<file path="src/rtl/adex_param_nibble_tx.sv">
// Host-side transmitter for the AdEx nibble parameter-load protocol.
// Snapshots a parameter bank on start and plays it out as load_mode/load_strobe/nibble.
module adex_param_nibble_tx #(
  parameter int NUM_PARAMS = 8,
  parameter int GAP_CYCLES = 1
) (
  input  logic                    clk,
  input  logic                    rst_n,
  input  logic                    start_i,
  input  logic                    abort_i,
  input  logic [8*NUM_PARAMS-1:0] params_flat_i,
  output logic                    load_mode_o,
  output logic                    load_strobe_o,
  output logic [3:0]              nibble_o,
  output logic                    busy_o,
  output logic                    done_o
);

  localparam int NIBS = 2 * NUM_PARAMS;
  localparam int IW   = (NIBS > 1) ? $clog2(NIBS) : 1;
  localparam int GW   = (GAP_CYCLES > 0) ? $clog2(GAP_CYCLES + 1) : 1;
  localparam logic [IW-1:0] LAST_IDX = IW'(NIBS - 1);
  localparam logic [GW-1:0] GAP_LAST = GW'((GAP_CYCLES > 0) ? GAP_CYCLES - 1 : 0);

  typedef enum logic [2:0] {
    S_IDLE,
    S_SETUP,
    S_STROBE,
    S_GAP,
    S_FINISH
  } state_e;

  state_e                  state_q, state_d;
  logic [IW-1:0]           nib_idx_q, nib_idx_d;
  logic [GW-1:0]           gap_cnt_q, gap_cnt_d;
  logic [8*NUM_PARAMS-1:0] shadow_q, shadow_d;
  logic                    load_mode_q, load_mode_d;
  logic                    load_strobe_q, load_strobe_d;
  logic [3:0]              nibble_q, nibble_d;
  logic                    busy_q, busy_d;
  logic                    done_q, done_d;

  // Even index selects the high nibble of byte idx/2, odd index the low nibble.
  function automatic logic [3:0] sel_nibble(input logic [8*NUM_PARAMS-1:0] bank,
                                            input logic [IW-1:0] idx);
    int base;
    base = (int'(idx) / 2) * 8 + (idx[0] ? 0 : 4);
    return bank[base +: 4];
  endfunction

  always_ff @(posedge clk or negedge rst_n) begin
    if (!rst_n) begin
      state_q       <= S_IDLE;
      nib_idx_q     <= '0;
      gap_cnt_q     <= '0;
      shadow_q      <= '0;
      load_mode_q   <= 1'b0;
      load_strobe_q <= 1'b0;
      nibble_q      <= 4'h0;
      busy_q        <= 1'b0;
      done_q        <= 1'b0;
    end else begin
      state_q       <= state_d;
      nib_idx_q     <= nib_idx_d;
      gap_cnt_q     <= gap_cnt_d;
      shadow_q      <= shadow_d;
      load_mode_q   <= load_mode_d;
      load_strobe_q <= load_strobe_d;
      nibble_q      <= nibble_d;
      busy_q        <= busy_d;
      done_q        <= done_d;
    end
  end

  always_comb begin
    state_d   = state_q;
    nib_idx_d = nib_idx_q;
    gap_cnt_d = gap_cnt_q;
    shadow_d  = shadow_q;
    if (abort_i) begin
      // Abort beats everything, including a start presented in IDLE.
      state_d   = S_IDLE;
      nib_idx_d = '0;
      gap_cnt_d = '0;
    end else begin
      case (state_q)
        S_IDLE: begin
          if (start_i) begin
            shadow_d  = params_flat_i;
            nib_idx_d = '0;
            state_d   = S_SETUP;
          end
        end
        S_SETUP:  state_d = S_STROBE;
        S_STROBE: begin
          if (nib_idx_q == LAST_IDX) begin
            state_d = S_FINISH;
          end else begin
            nib_idx_d = nib_idx_q + IW'(1);
            if (GAP_CYCLES > 0) begin
              state_d   = S_GAP;
              gap_cnt_d = '0;
            end else begin
              state_d = S_STROBE;
            end
          end
        end
        S_GAP: begin
          if (gap_cnt_q == GAP_LAST) begin
            state_d = S_STROBE;
          end else begin
            gap_cnt_d = gap_cnt_q + GW'(1);
          end
        end
        S_FINISH: begin
          state_d   = S_IDLE;
          nib_idx_d = '0;
        end
        default: state_d = S_IDLE;
      endcase
    end
  end

  // Outputs are decoded from the upcoming state so every port comes straight off a flop.
  always_comb begin
    load_mode_d   = (state_d != S_IDLE);
    busy_d        = (state_d != S_IDLE);
    load_strobe_d = (state_d == S_STROBE);
    done_d        = (state_q == S_FINISH) && !abort_i;
    case (state_d)
      S_IDLE:   nibble_d = 4'h0;
      S_FINISH: nibble_d = nibble_q;
      default:  nibble_d = sel_nibble(shadow_d, nib_idx_d);
    endcase
  end

  assign load_mode_o   = load_mode_q;
  assign load_strobe_o = load_strobe_q;
  assign nibble_o      = nibble_q;
  assign busy_o        = busy_q;
  assign done_o        = done_q;

endmodule
</file>
<file path="config.mk">
export PLATFORM = ihp-sg13g2
export DESIGN_NAME = adex_param_nibble_tx
export DESIGN_NICKNAME = d
export VERILOG_FILES = /design/src/rtl/adex_param_nibble_tx.sv
export SDC_FILE = /design/constraint.sdc
export NUM_CORES = 1
export LEC_CHECK = 0
export ABC_AREA = 1
export BUFFER_PORTS_ARGS = -buffer_cell sg13g2_buf_4
export CAP_MARGIN = 30
export CORE_MARGIN = 17
export CORE_UTILIZATION = 57
export DETAILED_ROUTE_END_ITERATION = 6
export GPL_ROUTABILITY_DRIVEN = 1
export GPL_TIMING_DRIVEN = 0
export PLACE_DENSITY = 0.79
export SLEW_MARGIN = 20
export SYNTH_ARGS = -nofsm -noshare
export SYNTH_HDL_FRONTEND = slang
export SYNTH_SLANG_ARGS = --single-unit
</file>
<file path="constraint.sdc">
create_clock -name clk -period 1.9 [get_ports clk]
set_clock_uncertainty 0.2 [all_clocks]
set_input_delay 0.19 -clock clk [delete_from_list [all_inputs] [get_ports clk]]
set_output_delay 0.19 -clock clk [all_outputs]
set_load 0.02 [all_outputs]
</file>
==> results of run 1 <==
[cell usage after synthesis, drive strengths merged]
cell / instances
a21oi: 3
buf: 29
dfrbpq: 78
inv: 80
nand2: 132
nand2b: 66
nand3: 65
nand3b: 28
nor2: 19
nor3: 6
o21ai: 33
[repair_timing]
action,in CTS,in global routing
hold endpoints to repair,69,0
pin swaps,2,14
setup buffers,4,17
hold buffers,67,0
resized for setup,13,36
setup endpoints to repair,11,4
[routing by layer]
| layer | vias up | part of all wire (%) | GRT usage, % |
|---|---|---|---|
| Metal3 | 202 | 41 | 17.4 |
| Metal2 | 2020 | 53 | 30.7 |
| Metal1 | 2171 | - | - |
| Metal4 | 0 | 5.7 | 0.434 |
| Metal5 | - | 0 | 0 |
[report_power, final]
part,total [uW],switching (uW),internal [uW]
Sequential,2720,65.5,2650
Combinational,1030,537,496
Clock,1060,420,637
[registers in the layout (all words and copies together), names as in the netlist]
register,flops
state_q,3
shadow_q,64
busy_o,1
load_strobe_o,1
nib_idx_q,4
nibble_o,4
done_o,1
[cell families after synthesis]
| family | count (synthesis) | synth area share, % |
|---|---|---|
| AO/OA/AOI/OAI | 36 | 4.30 |
| buffers and inverters | 109 | 9.57 |
| flip-flops | 78 | 50.3 |
| AND/OR/NAND/NOR | 316 | 35.8 |
[layout make-up]
| cell class | instances | area, um^2 |
|---|---|---|
| inverter | 80 | 435 |
| clock inverter | 2 | 10.9 |
| sequential | 78 | 3830 |
| multi-input combinational | 352 | 3100 |
| timing repair buffer | 200 | 2730 |
| fill | 464 | 2220 |
| clock buffer | 17 | 392 |
| buffer | 27 | 287 |
[worst min-delay path, stage by stage]
cell and delay [ps]:
buf_4 70, nor3_1 40, nor2_2 90, nor2_1 60, buf_1 90
[through the flow]
stage	instance area, um^2	hold slack, ps	worst slack (ps)
2_1_floorplan	7600	87.0	408
3_3_place_gp	8670	89.7	8.35
3_5_place_dp	8950	88.7	-551
4_1_cts	10500	49.9	10.4
5_1_grt	10800	22.1	-5.63
6_report	10800	40.7	80.2
[worst paths after layout]
path | endpoint | slack [ps] | depth (start not counted) | start
min in group asynchronous | shadow_q[9]$_DFF_PN0_ | 50 | 2 | rst_n
max reg2reg | nibble_o[3]$_DFFE_PN0N_ | 80 | 11 | state_q[1]$_DFF_PN0_
max | nibble_o[3]$_DFFE_PN0N_ | 80 | 11 | state_q[1]$_DFF_PN0_
max in group asynchronous | shadow_q[57]$_DFF_PN0_ | 1100 | 3 | rst_n
min reg2reg | nibble_o[3]$_DFFE_PN0N_ | 100 | 2 | nibble_o[3]$_DFFE_PN0N_
min | nib_idx_q[3]$_DFF_PN0_ | 40 | 5 | start_i
==> reports/results.ini, run 1 <==
[sta]
drv_slew=0
finalHoldViolations=0
drv_fanout=1
fin_crit_ps=1820
worst_pin_slew_ps=249
slew_headroom_pct=90.1
fin_setup_tns_ps=0
max_freq_mhz=550
setup_violations=0
fin_crit_sh_pct=95.8

[pwr]
p_leak_uw=0.247
total_power_uw=4810
power_density_nw_per_um2=446
ir_worst_vdd_v=0.0110

[die]
io_pins=76
core_um2=13000
die_w_um=149
rows=30
dieArea_um2=22300
taps=0
floorplan.initialDensity_pct=58.4
fp.dieH_um=149

[synth]
seq_area_frac_synth_pct=50.3
synth.distinct_cells=16
synth_area_leader_cell=dfrbpq_1
syn_nets=607
synth_area_leaders=dfrbpq_1, nand2_1, nand2b_1
syn_inst=539
synth-seq-cells=78
yosys_warnings=1
syn_area_um2=7600
syn_avg_cell_area_um2=14.1
synth.top_cell.area_share_pct=50.3

[setup_path]
cp.buffers_inverters=3
cp_max_fo=6
crit_chain=inv_1 > nor2_1 > nand2_2 > dlygate4sd3_1 > nor2_2 > nor2_2 > inv_1 > nand3_1 > nand2_1 > nand2_1 > nand2_1
slowest_stage=dlygate4sd3_1
worst_ep_arrival_time_ps=1840
startpoint_type=flip-flop
critPathKind=flip-flop to flip-flop
crit_family=simple AND/OR/NAND/NOR gates
slowest_delay_ps=440
crit_path_frequent_cell=nand2_1
critical_path_required_ps=1920
endpoint_kind=flip-flop

[routing]
drtPass1Iterations=5
viasPerCell=5.81
ant_nets=0
drcViolationCount=0
wire_per_inst_um=25.0
wl_mm=18.9
drt-initial-drc-count=342
dr_wl_metal4_mm=1.07
wl_metal2_mm=10.0
via_count=4393
dr_wl_metal3_mm=7.81

[cts]
cts_made_buffers=17
cts_tree=built
cts_root_buf=buf_4
cts_sinks=78
clk_pin_slew_worst_paths_ps=30
clockBufferDepth=2
clock_latency_ps=330
h-tree-depth=4

[finish]
area_delta_synth_final_pct=42.0
layout-drive-gt1-share_pct=20.6
fin_cells=756
finalCoreUtilization_pct=82.9
final_nets=824
diodes=0
final_cell_mix=nand2_1, buf_4, inv_1
layout_commonest_cell=nand2_1

[placement]
place_inst=651
dp_hpwl_mm=13.3
port_buffers=74
gp_congestion=0.513

[global_routing]
grt_util_all_layers_pct=11.7
grt_overflow_total=0
grt_max_degree=17
grt_pass1_wl_mm=29.2
grt_pass1_vias=4366
antenna_found_initial=0

[outcome]
outcome=finished with violations
violations=max-fanout violations

[worst_hold_path]
worstHoldPathType=input port to flip-flop

[flow_run]
maxCapViolations=0

Note: power is estimated with default switching activity, not from simulation.
==> inputs of run 2 (changes only) <==
Settings changed: ABC_AREA 1 to default, CORE_UTILIZATION 57 to 50, PLACE_DENSITY 0.79 to 0.71.
==> reports/results.ini, run 2 <==
[sta]
drv_slew=0
whs_ps=28.2
fin_setup_tns_ps=0
max_freq_mhz=547
slew_headroom_pct=89.1
fin_crit_ps=1830
setup_ws_ps=72.6
setup_violations=0
worst_pin_slew_ps=273
drv_fanout=1
fin_crit_sh_pct=96.2
finalHoldViolations=0

[synth]
synth-simple-area-share_pct=3.18
syn_area_um2=6840
synthFlopType=dfrbpq_1
synth_comb_area_leader=multiplexers
yosysMostFrequentCell=mux2_1
synth.top_cell.area_share_pct=55.9
yosys-top-cells-count=mux2_1, dfrbpq_1, inv_1
synth_area_leader_cell=dfrbpq_1
synth_area_leaders=dfrbpq_1, mux2_1, buf_16
seq_area_frac_synth_pct=55.9
syn_nets=318
synth.distinct_cells=26
synthXorXnorAreaFrac_pct=0
syn_inst=250
synth-seq-cells=78
syn_avg_cell_area_um2=27.3
synth_compound_gate_area_share_pct=2.68
muxShareOfSynthArea_pct=30.2
yosys_warnings=1

[global_routing]
grt_pass1_wl_mm=20.0
grt_pass1_vias=2954
antenna_found_initial=0
grt_util_all_layers_pct=8.08
grt_max_degree=17
grt_overflow_total=0

[cts]
h-tree-depth=4
cts_tree=built
cts_sinks=78
clockBufferDepth=2
clock_latency_ps=330
cts_made_buffers=17
cts_root_buf=buf_4
clk_pin_slew_worst_paths_ps=30

[setup_path]
startpoint_type=flip-flop
reg2reg_to=nibble_o[2]$_DFFE_PN0N_
reg2reg_slack_ps=70
reg2reg_depth=10
endpoint_kind=flip-flop
worst_ep_arrival_time_ps=1840
cp_max_fo=8
critPathKind=flip-flop to flip-flop
critical_path_required_ps=1910
r2r-start=state_q[1]$_DFF_PN0_

[routing]
drcViolationCount=0
via_count=2600
drtPass1Iterations=4
wl_mm=12.9
wire_per_inst_um=28.8
ant_nets=0
viasPerCell=5.80
drt-initial-drc-count=122

[finish]
final_cell_mix=mux2_1, buf_4, dfrbpq_1
fin_cells=448
area_delta_synth_final_pct=43.7
layout_commonest_cell=mux2_1
layout-drive-gt1-share_pct=29.5
diodes=0
final_nets=516
largest_register=shadow_q
largest_register_ffs=64

[pwr]
ir_worst_vdd_v=0.0144
p_leak_uw=0.325
power_density_nw_per_um2=483

[placement]
dp_hpwl_mm=9.14
port_buffers=75
dp_slack_ps=-449
gp_congestion=0.501
place_inst=349

[die]
core_um2=13200
rows=30
taps=0
floorplan.initialDensity_pct=51.7
io_pins=76
die_w_um=151
fp.dieH_um=151
dieArea_um2=22800

[outcome]
violations=max-fanout violations
outcome=finished with violations

[flow_run]
maxCapViolations=0

[worst_hold_path]
worstHoldPathType=input port to async pin

## run 2: cell count changes after synthesis, moves of 9 or more
cell | before | now
nand2_1 | 129 | 3
mux2_1 | 0 | 87
inv_1 | 80 | 10
nand2b_1 | 66 | 2
nand3_1 | 65 | 2
nand3b_1 | 28 | 0
o21ai_1 | 33 | 6
buf_2 | 13 | 0
nor2_1 | 16 | 5
buf_16 | 0 | 9
mux2_2 | 0 | 9
## run 2: cells by family after synthesis
group | count (synthesis)
AND/OR/NAND/NOR | 24
AO/OA/AOI/OAI | 18
buffers and inverters | 26
multiplexers | 104
flip-flops | 78
## run 2: cell type report
| type | count | area (um^2) |
|---|---|---|
| sequential | 78 | 3830 |
| fill | 505 | 3400 |
| timing repair buffer | 179 | 2580 |
| multi-input combinational | 146 | 2470 |
| buffer | 16 | 497 |
| clock buffer | 17 | 392 |
| inverter | 10 | 54.4 |
| clock inverter | 2 | 10.9 |
## run 2: critical path, stage by stage (launching register included)
cell      delay, ps
dfrbpq_2        210
nor2b_2         130
nand3_1         100
a221oi_1        210
buf_8           150
buf_16           80
buf_8            80
mux2_1          180
mux4_1          210
a22oi_1         110
o21ai_1          60
## run 2: worst max-delay path by stage
stage	from	end	slack (ps)	cells after the start
6_report	state_q[1]$_DFF_PN0_	nibble_o[2]$_DFFE_PN0N_	70	10
5_1_grt	state_q[2]$_DFF_PN0_	nibble_o[0]$_DFFE_PN0N_	-8	12
4_1_cts	state_q[2]$_DFF_PN0_	nibble_o[3]$_DFFE_PN0N_	3	11
3_5_place_dp	abort_i	nibble_o[0]$_DFFE_PN0N_	-450	13
3_3_place_gp	state_q[1]$_DFF_PN0_	nibble_o[0]$_DFFE_PN0N_	100	9
2_1_floorplan	state_q[1]$_DFF_PN0_	nibble_o[0]$_DFFE_PN0N_	270	9
## run 2: power by group
part	internal (uW)	switching [uW]
logic	572	308
registers	2730	78.4
clock network	637	416
## run 2: metrics by stage
stage	utilization [%]	instance area (um^2)	power [uW]
2_1_floorplan	-	6840	3330
4_1_cts	73.4	9700	4750
6_report	74.3	9830	4740
5_1_grt	74.3	9830	4920
3_5_place_dp	61.2	8100	3590
3_3_place_gp	59.9	7930	3570
## run 2: metal layers
metal   routed length [um]  track usage (%)  vias up
Metal1                   -                -     1368
Metal2                7190             20.3     1215
Metal3                5620             12.8       17
Metal4                  95                0        0
Metal5                   0                0        -
## run 2: timing repair
item                                    4_1_cts  5_1_grt
hold endpoints to repair                     69        0
endpoints found under the setup margin        4        4
gates cloned                                  0        0
pin swaps                                     2        5
hold buffers                                 69        0
setup buffers                                 3        8
gates resized for setup                      15       13
==> inputs of run 3 (changes only) <==
Settings changed: REMOVE_ABC_BUFFERS from default to 1.
==> reports/results.ini, run 3 (synthesis results as in run 2) <==
[cts]
clockBufferDepth=2
cts_tree=built
cts_sinks=78
cts_root_buf=buf_4
clk_pin_slew_worst_paths_ps=30
cts_made_buffers=17
clock_latency_ps=330
h-tree-depth=4

[routing]
via_count=2570
ant_nets=0
dr_wl_metal4_um=160
drcViolationCount=0
drt-initial-drc-count=108
drtPass1Iterations=4
wire_per_inst_um=28.7
dr_wl_metal3_mm=5.57
wl_metal2_mm=6.91
viasPerCell=5.83
wl_mm=12.6

[global_routing]
grt_overflow_total=0
grt_util_all_layers_pct=7.66
grt_pass1_wl_mm=19.2
grt_pass1_vias=2890
antenna_found_initial=0
grt_max_degree=17

[flow_run]
maxCapViolations=0

[finish]
area_delta_synth_final_pct=38.0
layout-drive-gt1-share_pct=28.1
final_cell_mix=mux2_1, buf_4, dfrbpq_1
final_nets=509
largest_register_ffs=64
layout_commonest_cell=mux2_1
diodes=0
largest_register=shadow_q
fin_cells=441

[setup_path]
slowest_stage=dfrbpq_2
endpoint_kind=flip-flop
worst_ep_arrival_time_ps=1860
cp_max_fo=8
crit_chain=nor2_2 > buf_1 > nand3_1 > a221oi_1 > buf_2 > buf_8 > buf_8 > mux2_2 > mux4_1 > a22oi_1 > o21ai_1
critical_path_required_ps=1910
startpoint_type=flip-flop
crit_start=state_q[2]$_DFF_PN0_
crit_path_frequent_cell=buf_8
critPathKind=flip-flop to flip-flop
slowest_delay_ps=200
r2r-start=state_q[2]$_DFF_PN0_

[pwr]
clockPowerShare_pct=22.3
p_comb_share_pct=17.7
p_leak_uw=0.341
power_density_nw_per_um2=497
power_frac_seq_pct=60.0
switching_power_uw=780
ir_worst_vdd_v=0.0130
p_int_uw=3910
swShare_pct=16.6

[outcome]
violations=negative hold slack, max-fanout violations
outcome=finished with violations

[sta]
max_freq_mhz=541
setup_ws_ps=51.3
fin_setup_tns_ps=0
finalHoldViolations=2
drv_slew=0
setup_violations=0
whs_ps=-2.29
slew_headroom_pct=87.6
drv_fanout=1
fin_crit_sh_pct=97.3
fin_crit_ps=1850
worst_pin_slew_ps=311

[placement]
place_inst=341
port_buffers=75
dp_hpwl_mm=8.92
dp_slack_ps=-436
gp_congestion=0.495

[die]
die_w_um=151
rows=30
io_pins=76
core_um2=13200
dieArea_um2=22800
taps=0
fp.dieH_um=151
floorplan.initialDensity_pct=51.7

[worst_hold_path]
worstHoldPathType=input port to async pin

-- run 3: path summary, 6_finish.rpt --
| path | slack (ps) | cells past startpoint | endpoint |
|---|---|---|---|
| min reg2reg | 110 | 2 | nibble_o[0]$_DFFE_PN0N_ |
| max reg2reg | 50 | 11 | nibble_o[1]$_DFFE_PN0N_ |
| max | 50 | 11 | nibble_o[1]$_DFFE_PN0N_ |
| max in group asynchronous | 940 | 4 | shadow_q[32]$_DFF_PN0_ |
| min | -2 | 2 | state_q[2]$_DFF_PN0_ |
| min in group clk | 100 | 5 | nib_idx_q[2]$_DFF_PN0_ |
-- run 3: cell type report --
cell class	count	area [um^2]
Fill cell	515	3790
Sequential cell	78	3830
Timing Repair Buffer	188	2690
Inverter	10	54.4
Clock buffer	17	392
Multi-Input combinational cell	146	2460
Clock inverter	2	10.9
-- run 3: worst max-delay path, delay by kind of cell, from the launching register on --
family	cells	cell delay (ps)
AO/OA/AOI/OAI	3	320
buffers and inverters	4	470
flip-flops	1	200
AND/OR/NAND/NOR	2	160
multiplexers	2	380
-- run 3: power groups by stage --
| stage | logic [uW] | registers, uW | clock network (uW) |
|---|---|---|---|
| 6_report | 832 | 2810 | 1050 |
| 5_1_grt | 898 | 2840 | 1120 |
| 4_1_cts | 820 | 2810 | 1060 |
| 3_5_place_dp | 720 | 2830 | 0 |
| 3_3_place_gp | 760 | 2820 | 0 |
| 2_1_floorplan | 520 | 2820 | 0 |
-- run 3: per-layer routing --
layer	up-vias	share of wire (%)	track usage [%]
Metal5	-	0	0
Metal4	0	1.3	0.183
Metal3	29	44	12.3
Metal2	1190	55	18.9
Metal1	1351	-	-
-- run 3: through the flow --
stage                     util [%]  power (uW)  hold WS (ps)  area (um^2)
after floorplan                  -        3340          46.3         6340
after global placement        56.2        3580          94.3         7430
after detailed placement      57.9        3550          94.5         7660
after CTS                     70.4        4700          1.55         9320
after global routing          71.3        4860          1.97         9430
final                         71.3        4690         -2.29         9430
-- run 3: what timing repair did --
item	in CTS	in global routing
setup endpoints to repair	4	4
setup buffers	3	8
pin swaps	1	3
gates resized for setup	21	17
hold buffers	70	0
hold endpoints to repair	71	0
